[config.mk]
export PLATFORM = ihp-sg13g2
export DESIGN_NAME = deserializer_rx
export DESIGN_NICKNAME = d
export VERILOG_FILES = /design/src/rtl/ser_pkg.sv /design/src/rtl/deserializer_rx.sv
export SDC_FILE = /design/constraint.sdc
export NUM_CORES = 1
export LEC_CHECK = 0
export BUFFER_PORTS_ARGS = -buffer_cell sg13g2_buf_4
export CAP_MARGIN = 20
export CORE_MARGIN = 25
export CORE_UTILIZATION = 43
export DETAILED_ROUTE_END_ITERATION = 6
export GPL_TIMING_DRIVEN = 0
export PLACE_DENSITY = 0.72
export SLEW_MARGIN = 20
export SYNTH_ARGS = -nofsm -noshare
export SYNTH_HDL_FRONTEND = slang
export SYNTH_SLANG_ARGS = --single-unit
[constraint.sdc]
create_clock -name clk -period 1.3 [get_ports clk]
set_input_delay 0.26 -clock clk [delete_from_list [all_inputs] [get_ports clk]]
set_output_delay 0.26 -clock clk [all_outputs]
set_load 0.02 [all_outputs]
[src/rtl/ser_pkg.sv]
// Shared definitions for the serial link: word size, counter width
// derivation and the receiver state encoding. The serializer and any
// loopback top reuse these so both ends agree on widths.
package ser_pkg;

    // Default word length in bits.
    localparam int MSG_SIZE_DEF = 64;

    // Counter must be able to hold the value MSG_SIZE itself, not just MSG_SIZE-1.
    function automatic int cw_of(input int msg_size);
        return $clog2(msg_size) + 1;
    endfunction

    typedef enum logic [1:0] {
        IDLE  = 2'd0,
        SHIFT = 2'd1,
        FULL  = 2'd2
    } rx_state_t;

endpackage

[src/rtl/deserializer_rx.sv]
// MSB-first serial-to-parallel receiver. Assembles MSG_SIZE-bit words from a
// flagged bit stream, holds each completed word until acknowledged and flags
// bits that arrive while a word is still waiting (sticky overflow).
// oCounter reaches MSG_SIZE on completion so it can drive a serializer's
// counter input directly in loopback/echo paths.
module deserializer_rx
    import ser_pkg::*;
#(
    parameter int MSG_SIZE = MSG_SIZE_DEF,
    localparam int CW = cw_of(MSG_SIZE)
) (
    input  logic                clk,
    input  logic                rst_n,
    input  logic                ena,
    input  logic                iClear,
    input  logic                iData_in,
    input  logic                iData_flag,
    input  logic                iAck,
    output logic [MSG_SIZE-1:0] oData_out,
    output logic [CW-1:0]       oCounter,
    output logic                oData_valid,
    output logic                oOverflow
);

    localparam logic [CW-1:0] CNT_FULL = CW'(MSG_SIZE);
    localparam logic [CW-1:0] CNT_LAST = CW'(MSG_SIZE - 1);
    localparam logic [CW-1:0] CNT_ONE  = CW'(1);

    rx_state_t state;

    // State, counter, shift register and flags in one registered process;
    // priority is reset > enable-freeze > clear > normal operation.
    always_ff @(posedge clk or negedge rst_n) begin
        if (!rst_n) begin
            state       <= IDLE;
            oData_out   <= '0;
            oCounter    <= '0;
            oData_valid <= 1'b0;
            oOverflow   <= 1'b0;
        end else if (ena) begin
            if (iClear) begin
                state       <= IDLE;
                oData_out   <= '0;
                oCounter    <= '0;
                oData_valid <= 1'b0;
                oOverflow   <= 1'b0;
            end else begin
                case (state)
                    IDLE: begin
                        if (iData_flag) begin
                            oData_out <= {oData_out[MSG_SIZE-2:0], iData_in};
                            oCounter  <= CNT_ONE;
                            state     <= SHIFT;
                        end
                    end
                    SHIFT: begin
                        if (iData_flag) begin
                            oData_out <= {oData_out[MSG_SIZE-2:0], iData_in};
                            if (oCounter == CNT_LAST) begin
                                oCounter    <= CNT_FULL;
                                oData_valid <= 1'b1;
                                state       <= FULL;
                            end else begin
                                oCounter <= oCounter + CNT_ONE;
                            end
                        end
                    end
                    FULL: begin
                        if (iAck) begin
                            oData_valid <= 1'b0;
                            // A bit arriving with the ack starts the next word.
                            if (iData_flag) begin
                                oData_out <= {oData_out[MSG_SIZE-2:0], iData_in};
                                oCounter  <= CNT_ONE;
                                state     <= SHIFT;
                            end else begin
                                oCounter <= '0;
                                state    <= IDLE;
                            end
                        end else if (iData_flag) begin
                            oOverflow <= 1'b1;
                        end
                    end
                    default: begin
                        state       <= IDLE;
                        oCounter    <= '0;
                        oData_valid <= 1'b0;
                    end
                endcase
            end
        end
    end

endmodule

==> flow_summary.toml, run 1 <==
[sta]
fmax_ghz = 0.819
worst_pin_slew_ps = 330
finClkSkew_ps = 2.52
rsz0062_at_grt = "false"
post-route-min-period_ps = 1220
layout_worst_path_cycle_share_pct = 93.9
post-route-worst-setup-slack_ps = 78.9
slew_headroom_pct = 86.8
fin_hold_ws_ps = 109
drv_fanout = 1
report.final.slew_viol_count = 0
report.final.setup_viol = 0
hold_violations = 0

[route]
route.metal4.wl_um = 134
detail_route.wirelength.metal2_um = 6450
routed-via-count = 2368
detail-route-antenna-nets = 0
avgRoutedWirePerCell_um = 28.7
detail_route.drc_violations = 0
detail_route.first_pass.iterations = 4
vias_per_cell = 5.73
routed_metal3_length_um = 5270
first_iter_violations = 122
drt-total-wl_um = 11900

[finish]
final.fill_count = 750
layout-area-overhead-vs-synth_pct = 29.4
layout_commonest_cell = "sg13g2_buf_4"
final_design_area_no_fill_um2 = 8360
final_cell_mix = "81 x sg13g2_buf_4, 75 x sg13g2_dfrbpq_1, 65 x sg13g2_nor2b_1, 65 x sg13g2_mux2_1, 26 x sg13g2_buf_1"
antenna_cells = 0
ratio_of_cells_with_drive_above_1_in_the_final_layout_pct = 29.1
finish.net_count = 417

[global_routing]
antenna_violations_before_repair = 0
grt_first_pass_wirelength_um = 18100
grt_start_max_net_pins = 17
grt_pass1_vias = 2590
grt_remaining_overflow = 0
grt_use_total_pct = 5.61

[setup_path]
critPathMostFrequentCell = "sg13g2_buf_16"
arrival_ps = 1440
crit_fanout = 8
slowest_stage = "sg13g2_dfrbpq_1"
worst-setup-path-type = "flip-flop to flip-flop"
worst_setup_path_end_kind = "flip-flop"
kind_of_cell_adding_the_most_delay_to_the_critical_path = "buffers and inverters"
critPathMaxStageDelay_ps = 190
path_buf_inv = 6
crit_path_start_kind = "flip-flop"
cp_data_required_time_ps = 1510
path_cells = "buf_8, buf_4, nand2b_1, a21oi_2, nor2b_2, buf_16, buf_16, buf_16, buf_8, mux2_1"

[placed_design]
dpl_worst_slack_ps = -644
finalWeightedCongestion = 0.518
postPlaceCellArea_um2 = 7800
hpwl_um = 9250
placement.io_buffers = 78

[logic_synthesis]
synth.net_count = 292
yosysSeqAreaShare_pct = 56.8
yosys_warnings = 1
synth_ff_type = "sg13g2_dfrbpq_1"
synth_seq_cells = 75
post_synth_num_cell_types = 27
syn-mean-instance-area_um2 = 22.7
synthCells = 285
syn-cell-area_um2 = 6460

[floorplan]
rows = 32
floorplan.die.height_um = 173
design.die.area_um2 = 29800
n_tap_cell = 0
starting_density_of_the_core_pct = 43.8
coreArea_um2 = 14700
floorplan.die.width_um = 173
top_level_ports = 80

[cts]
htree_levels = 4
clockBufferDepth = 2
cts_inserted_buffers = 17
clock-root-buffer = "sg13g2_buf_4"
clock_sink_count = 75
post_cts.repair.setup_buffers = 0
tritoncts = "done"
cts.reportedPaths.clkPinSlew_ps = 30
clk-insertion-delay-late_ps = 330

[power_and_ir_drop]
power.density_cell_area_nw_per_um2 = 629
total_leakage_power_nw = 475
worst_ir_drop_vdd_v = 0.00736

[run_status]
failing_checks = "max-fanout violations"
status = "finished with violations"

[hold_path]
hp-class = "primary input to flip-flop"

[job]
drv_cap = 0
[what timing repair did]
| item | CTS | global route |
|---|---|---|
| endpoints found under the setup margin | 62 | 48 |
| pin swaps | 0 | 0 |
| gates resized for setup | 17 | 7 |
| hold buffers | 0 | 0 |
[final timing paths]
check                                      start                         to  slack, ps  cells after the start
max                         state[0]$_DFFE_PN0P_  oData_out[31]$_DFFE_PN0P_         80                     10
min                                          ena      oOverflow$_DFFE_PN0P_        110                      2
max reg2reg                 state[0]$_DFFE_PN0P_  oData_out[31]$_DFFE_PN0P_         80                     10
min reg2reg                oOverflow$_DFFE_PN0P_      oOverflow$_DFFE_PN0P_        290                      2
max in group asynchronous                  rst_n      oOverflow$_DFFE_PN0P_        420                      4
min in group asynchronous                  rst_n   oData_out[9]$_DFFE_PN0P_        300                      2
[metal layers]
layer / global-route usage, % / part of all wire, % / vias up
Metal1: - / - / 1288
Metal4: 0 / 1.1 / 0
Metal2: 14.3 / 54 / 1056
Metal5: 0 / 0 / -
Metal3: 8.77 / 44 / 24
[sequential cells by signal (all words and copies together), names as in the netlist]
name,count
oCounter,7
oData_valid,1
oOverflow,1
state,2
oData_out,64
[synthesized netlist by cell type, types with 2 or more instances]
master / count / share of area, %
sg13g2_dfrbpq_1: 75 / 57
sg13g2_buf_1: 6 / 0.67
sg13g2_nand2_1: 5 / 0.56
sg13g2_nor2b_2: 2 / 0.39
sg13g2_buf_8: 2 / 0.73
sg13g2_a22oi_1: 4 / 0.67
sg13g2_nor3_1: 4 / 0.56
sg13g2_a21oi_1: 10 / 1.4
sg13g2_a21o_1: 3 / 0.59
sg13g2_mux2_1: 65 / 18
sg13g2_o21ai_1: 9 / 1.3
sg13g2_nor2_1: 5 / 0.56
sg13g2_nand4_1: 3 / 0.51
sg13g2_nand2b_1: 2 / 0.28
sg13g2_nand3_1: 2 / 0.28
sg13g2_nand2_2: 2 / 0.34
sg13g2_inv_1: 6 / 0.51
sg13g2_nor2b_1: 65 / 9.1
sg13g2_buf_16: 7 / 4.9
[cell families (layout without fill, tap and decap cells)]
family	after synthesis	in the layout	share of synthesized area, %
compound gates	27	27	4.15
buf+inv	23	151	7.19
flops	75	75	56.8
mux	65	65	18.2
simple gates	95	95	13.6
[worst register-to-register path: stages (launching register included)]
cell and delay (ps):
sg13g2_dfrbpq_1 190, sg13g2_buf_8 80, sg13g2_buf_4 100, sg13g2_nand2b_1 80, sg13g2_a21oi_2 60, sg13g2_nor2b_2 90
sg13g2_buf_16 100, sg13g2_buf_16 80, sg13g2_buf_16 80, sg13g2_buf_8 80, sg13g2_mux2_1 160
[per-stage QoR]
stage / TNS (ps) / power, mW / utilization, % / cells
after floorplan: 0 / 3.55 / - / 285
after global placement: 0 / 3.68 / 51.5 / 363
after detailed placement: -35190 / 3.72 / 52.9 / 391
after CTS: 0 / 5.28 / 56.3 / 413
after global routing: 0 / 5.44 / 56.7 / 413
final: 0 / 5.26 / 56.7 / 413
[area by class of cell]
class	instances	area, um2	area share (%)
flip-flops and latches	75	3670	43.9
multi-input cells	187	2330	27.8
repair buffers	106	1480	17.7
plain buffers	17	432	5.16
clock buffers	17	392	4.69
inverters	6	32.7	0.391
clock inverters	5	27.2	0.325
[report_power, final]
| part | switching [mW] | internal (mW) |
|---|---|---|
| clock network | 0.598 | 0.937 |
| registers | 0.0258 | 3.18 |
| logic | 0.228 | 0.284 |
No activity file was read; power rests on OpenSTA's default activity.
==> run 2, diff against run 1 <==
--- a/config.mk
+++ b/config.mk
@@ -11,7 +11,7 @@
 export CORE_UTILIZATION = 43
 export DETAILED_ROUTE_END_ITERATION = 6
 export GPL_TIMING_DRIVEN = 0
-export PLACE_DENSITY = 0.72
+export PLACE_DENSITY = 0.75
 export SLEW_MARGIN = 20
 export SYNTH_ARGS = -nofsm -noshare
 export SYNTH_HDL_FRONTEND = slang
==> constraint.sdc (replaced) <==
create_clock -name clk -period 1.1 [get_ports clk]
set_input_delay 0.22 -clock clk [delete_from_list [all_inputs] [get_ports clk]]
set_output_delay 0.22 -clock clk [all_outputs]
set_load 0.02 [all_outputs]
==> run 2 against run 1 <==
Compared with the run above:
- the flow still finishes with violations (max-fanout violations)
- global-route usage barely moved
- total power is 19% higher
- cell area increased by 1.7%
- worst setup slack got worse by 30 ps
- wire length shrank 0.37%
- clock skew hardly changed
- die area is the same
- combinational power grew 21%
- flip-flop and latch count unchanged
- sequential share of layout area down 0.72 points
- non-clock buffer count increased by 7
- sequential power rose by 18%
- critical path type unchanged
==> flow_summary.toml, run 2 (synthesized netlist as in run 1, its figures left out) <==
[route]
detail-route-antenna-nets = 0
first_iter_violations = 104
drt-total-wl_um = 11800
routed-via-count = 2387
vias_per_cell = 5.68
detail_route.drc_violations = 0
detail_route.first_pass.iterations = 4
avgRoutedWirePerCell_um = 28.1

[setup_path]
rrSetupSlack_ps = 50
timing.critical_path.from = "oCounter[0]$_DFFE_PN0P_"
arrival_ps = 1260
r2r-start = "oCounter[0]$_DFFE_PN0P_"
crit_path_start_kind = "flip-flop"
worstReg2RegEnd = "oCounter[6]$_DFFE_PN0P_"
destination_of_the_critical_timing_path = "oCounter[6]$_DFFE_PN0P_"
reg2regPathDepth = 6
worst-setup-path-type = "flip-flop to flip-flop"
worst_setup_path_end_kind = "flip-flop"
crit_fanout = 8
cp_data_required_time_ps = 1300

[cts]
clock-root-buffer = "sg13g2_buf_4"
clockBufferDepth = 2
cts_inserted_buffers = 17
cts.reportedPaths.clkPinSlew_ps = 30
htree_levels = 4
holdBufCountCts = 0
tritoncts = "done"
clk-insertion-delay-late_ps = 330
clock_sink_count = 75

[placed_design]
placement.io_buffers = 78
hpwl_um = 9110
dpl_worst_slack_ps = -860
finalWeightedCongestion = 0.509
postPlaceCellArea_um2 = 7810
place_inst = 392

[finish]
final_cell_mix = "80 x sg13g2_buf_4, 74 x sg13g2_dfrbpq_1, 65 x sg13g2_nor2b_1, 65 x sg13g2_mux2_1, 33 x sg13g2_buf_1"
layout-area-overhead-vs-synth_pct = 31.6
antenna_cells = 0
layout_commonest_cell = "sg13g2_buf_4"
final_core_util_pct = 57.7
ratio_of_cells_with_drive_above_1_in_the_final_layout_pct = 29.0
largest_register_ffs = 64
layoutNonFillerInstCount = 420
finish.net_count = 424
final.fill_count = 749
final_design_area_no_fill_um2 = 8510
largest_register = "oData_out"
largest_registers = "oData_out: 64 flops, oCounter: 7 flops, state: 2 flops"

[floorplan]
top_level_ports = 80
design.die.area_um2 = 29800
starting_density_of_the_core_pct = 43.8
coreArea_um2 = 14700
n_tap_cell = 0
rows = 32
floorplan.die.height_um = 173
floorplan.die.width_um = 173

[power_and_ir_drop]
worst_ir_drop_vdd_v = 0.00713
power.internal_mw = 5.22
total_leakage_power_nw = 469
finalPower_mw = 6.24
netSwitchingPower_mw = 1.02
clkPwrFrac_pct = 29.2
p_seq_share_pct = 60.9
share_comb_of_total_power_pct = 9.9
power.density_cell_area_nw_per_um2 = 734
sw_frac_of_total_pct = 16.3

[global_routing]
grt_pass1_vias = 2634
grt_remaining_overflow = 0
grt_first_pass_wirelength_um = 18200
grt_start_max_net_pins = 17
antenna_violations_before_repair = 0
grt_use_total_pct = 5.58

[sta]
hold_violations = 0
slew_headroom_pct = 89.5
post-route-worst-setup-slack_ps = 49.0
fin_hold_ws_ps = 69.5
post-route-min-period_ps = 1050
fmax_ghz = 0.951
report.final.slew_viol_count = 0
drv_fanout = 1
layout_worst_path_cycle_share_pct = 95.5
report.final.setup_viol = 0
worst_pin_slew_ps = 264
finClkSkew_ps = 2.91
final.setup.tns_ps = 0

[job]
drv_cap = 0

[run_status]
failing_checks = "max-fanout violations"
status = "finished with violations"

[hold_path]
hp-class = "primary input to flip-flop"
## run 2: cell count changes in the layout (fill, tap and decap cells not counted), moves of 2 or more
cell / delta
sg13g2_buf_1: +7
sg13g2_buf_16: +5
sg13g2_buf_2: +2
sg13g2_buf_8: -6
## run 2: repair_timing
item                       in CTS  in global routing
setup buffers                   4                  5
resized for setup              34                  0
pin swaps                       1                  2
setup endpoints to repair      70                 55
## run 2: worst min-delay path by stage
stage,endpoint,startpoint,depth (start not counted),slack [ps]
floorplan,oOverflow$_DFFE_PN0P_,ena,1,300
global placement,oOverflow$_DFFE_PN0P_,oOverflow$_DFFE_PN0P_,2,280
detailed placement,oOverflow$_DFFE_PN0P_,oOverflow$_DFFE_PN0P_,2,290
CTS,oOverflow$_DFFE_PN0P_,ena,2,60
global route,oOverflow$_DFFE_PN0P_,ena,2,50
finish,oOverflow$_DFFE_PN0P_,ena,2,70
## run 2: power groups by stage
stage / registers [mW] / logic, mW / clock network [mW]
CTS: 3.80 / 0.650 / 1.86
floorplan: 3.87 / 0.327 / 0
global placement: 3.85 / 0.502 / 0
global route: 3.80 / 0.666 / 1.98
detailed placement: 3.83 / 0.568 / 0
finish: 3.80 / 0.621 / 1.82
## run 2: area by class of cell
class	count	area, um2	area share (%)
buffer	15	363	4.27
clock buffer	17	392	4.61
clock inverter	5	27.2	0.320
inverter	6	32.7	0.384
multi-input combinational	187	2330	27.4
sequential	75	3680	43.2
timing repair buffer	115	1690	19.8
## run 2: worst max-delay path, cell delays in order (launching register included)
cell and delay (ps):
sg13g2_dfrbpq_1 190, sg13g2_buf_2 120, sg13g2_and4_2 210, sg13g2_nand3_1 160
sg13g2_buf_1 110, sg13g2_nand3b_1 100, sg13g2_o21ai_1 40
## run 2: metal layers
layer   up-vias  wire length [um]  global-route usage (%)
Metal5        -                 0                       0
Metal2     1062              6430                    13.9
Metal4        0                80                       0
Metal3       23              5300                    8.97
Metal1     1302                 -                       -
==> run 3, diff against run 2 <==
--- a/config.mk
+++ b/config.mk
@@ -9,6 +9,7 @@
 export CAP_MARGIN = 20
 export CORE_MARGIN = 25
 export CORE_UTILIZATION = 43
+export CTS_BUF_LIST = sg13g2_buf_8
 export DETAILED_ROUTE_END_ITERATION = 6
 export GPL_TIMING_DRIVEN = 0
 export PLACE_DENSITY = 0.75
==> run 3 against run 2 <==
Compared with the run above:
- the run still ends with max-fanout violations unresolved
- critical path depth did not move
- cell count rose by 0.24%
- clock-buffer cell count did not move
- maximum frequency rose by 2.1%
- sequential share of layout area fell by 0.083 points
- register-to-register slack improved by 20 ps
- via count rose by 0.75%
- largest cell class unchanged
==> flow_summary.toml, run 3 (synthesized netlist as in run 1, its figures left out) <==
[run_status]
status = "finished with violations"
failing_checks = "max-fanout violations"

[sta]
layout_worst_path_cycle_share_pct = 93.6
fmax_ghz = 0.971
hold_violations = 0
post-route-worst-setup-slack_ps = 70.3
slew_headroom_pct = 89.5
drv_fanout = 1
report.final.setup_viol = 0
report.final.slew_viol_count = 0
finClkSkew_ps = 3.69
post-route-min-period_ps = 1030
worst_pin_slew_ps = 263

[route]
avgRoutedWirePerCell_um = 28.1
detail_route.drc_violations = 0
dr.max_layer_used = "Metal4"
routed_metal3_length_um = 5370
first_iter_violations = 105
detail_route.first_pass.iterations = 4
vias_per_cell = 5.71
route.metal4.wl_um = 95
detail-route-antenna-nets = 0
detail_route.wirelength.metal2_um = 6350
routed-via-count = 2405
drt-total-wl_um = 11800

[global_routing]
grt_first_pass_wirelength_um = 18200
grt_use_total_pct = 5.57
antenna_violations_before_repair = 0
grt_pass1_vias = 2639
grt_start_max_net_pins = 17
grt_remaining_overflow = 0

[finish]
final.fill_count = 749
multi_input_area_um2 = 2330
layout-area-overhead-vs-synth_pct = 31.8
largest_register = "oData_out"
largest_register_ffs = 64
sequential_cell_area_um2 = 3680
layout_commonest_cell = "sg13g2_buf_4"
largest_registers = "oData_out: 64 flops, oCounter: 7 flops, state: 2 flops"
antenna_cells = 0
final_cell_mix = "79 x sg13g2_buf_4, 74 x sg13g2_dfrbpq_1, 65 x sg13g2_nor2b_1, 65 x sg13g2_mux2_1, 34 x sg13g2_buf_1"
finish.net_count = 425
ratio_of_cells_with_drive_above_1_in_the_final_layout_pct = 29.0

[power_and_ir_drop]
worst_ir_drop_vdd_v = 0.00713
power.density_cell_area_nw_per_um2 = 736
total_leakage_power_nw = 468
finalPower_mw = 6.28

[cts]
clock-root-buffer = "sg13g2_buf_8"
htree_levels = 4
cts.reportedPaths.clkPinSlew_ps = 30
clockBufferDepth = 2
clock_sink_count = 75
cts_inserted_buffers = 17
clk-insertion-delay-late_ps = 220
tritoncts = "done"

[setup_path]
path_cells = "buf_2, and4_2, nand3_1, buf_1, nand3b_1, o21ai_1"
critPathMaxStageDelay_ps = 210
worst_setup_path_end_kind = "flip-flop"
crit_path_start_kind = "flip-flop"
arrival_ps = 1120
crit_fanout = 8
cp_data_required_time_ps = 1190
worst-setup-path-type = "flip-flop to flip-flop"
slowest_stage = "sg13g2_and4_2"

[placed_design]
dpl_worst_slack_ps = -860
placement.io_buffers = 78
finalWeightedCongestion = 0.509
hpwl_um = 9110

[job]
drv_cap = 0

[hold_path]
hp-class = "primary input to flip-flop"

[floorplan]
n_tap_cell = 0
design.die.area_um2 = 29800
floorplan.die.height_um = 173
rows = 32
starting_density_of_the_core_pct = 43.8
coreArea_um2 = 14700
floorplan.die.width_um = 173
top_level_ports = 80
==> run 3: changes by cell type in the layout (fill, tap and decap cells not counted) <==
cell / delta
sg13g2_buf_4: -1
sg13g2_buf_8: +1
sg13g2_buf_1: +1
==> run 3: path summary, 6_finish.rpt <==
path,startpoint,depth (start not counted),endpoint,slack [ps]
worst min-delay path,ena,2,oOverflow$_DFFE_PN0P_,180
worst max register to register,oCounter[0]$_DFFE_PN0P_,6,oCounter[6]$_DFFE_PN0P_,70
max in group asynchronous,rst_n,4,oData_out[32]$_DFFE_PN0P_,180
worst max-delay path,oCounter[0]$_DFFE_PN0P_,6,oCounter[6]$_DFFE_PN0P_,70
worst min register to register,oOverflow$_DFFE_PN0P_,2,oOverflow$_DFFE_PN0P_,290
min in group asynchronous,rst_n,2,oData_out[49]$_DFFE_PN0P_,310
==> run 3: routing by layer <==
metal   global-route usage (%)  vias up
Metal2                    13.6     1080
Metal3                    9.15       21
Metal5                       0        -
Metal4                       0        0
Metal1                       -     1304
==> run 3: worst max-delay path, delay by kind of cell (launching register included) <==
kind                   cells  cell delay, ps
AO/OA/AOI/OAI              1              40
buffers and inverters      2             230
flip-flops                 1             180
AND/OR/NAND/NOR            3             450
==> run 3: where the power goes <==
group / total (mW) / internal, mW / switching (mW)
logic: 0.621 / 0.351 / 0.270
clock network: 1.85 / 1.14 / 0.714
registers: 3.80 / 3.77 / 0.0344
total: 6.28 / 5.26 / 1.02
==> run 3: through the flow <==
step	utilization, %	TNS [ps]	cells	hold slack [ps]	cell area, um2
floorplan	-	0	285	296	6460
global placement	51.5	0	363	284	7600
detailed placement	52.9	-49470	392	289	7810
CTS	57.8	-1.59	417	164	8530
global route	57.8	-36.1	421	175	8520
finish	57.8	0	421	177	8520
==> run 3: final cells by class <==
cell class              count  area share [%]
clock buffers              17            4.71
repair buffers            116            19.9
plain buffers              15            4.26
clock inverters             5           0.319
inverters                   6           0.383
flip-flops and latches     75            43.1
multi-input cells         187            27.3
==> run 3: timing repair <==
| item | 4_1_cts | 5_1_grt |
|---|---|---|
| setup buffers | 4 | 6 |
| endpoints found under the setup margin | 70 | 54 |
| gates resized for setup | 34 | 0 |
| hold buffers | 0 | 0 |
| pin swaps | 1 | 2 |
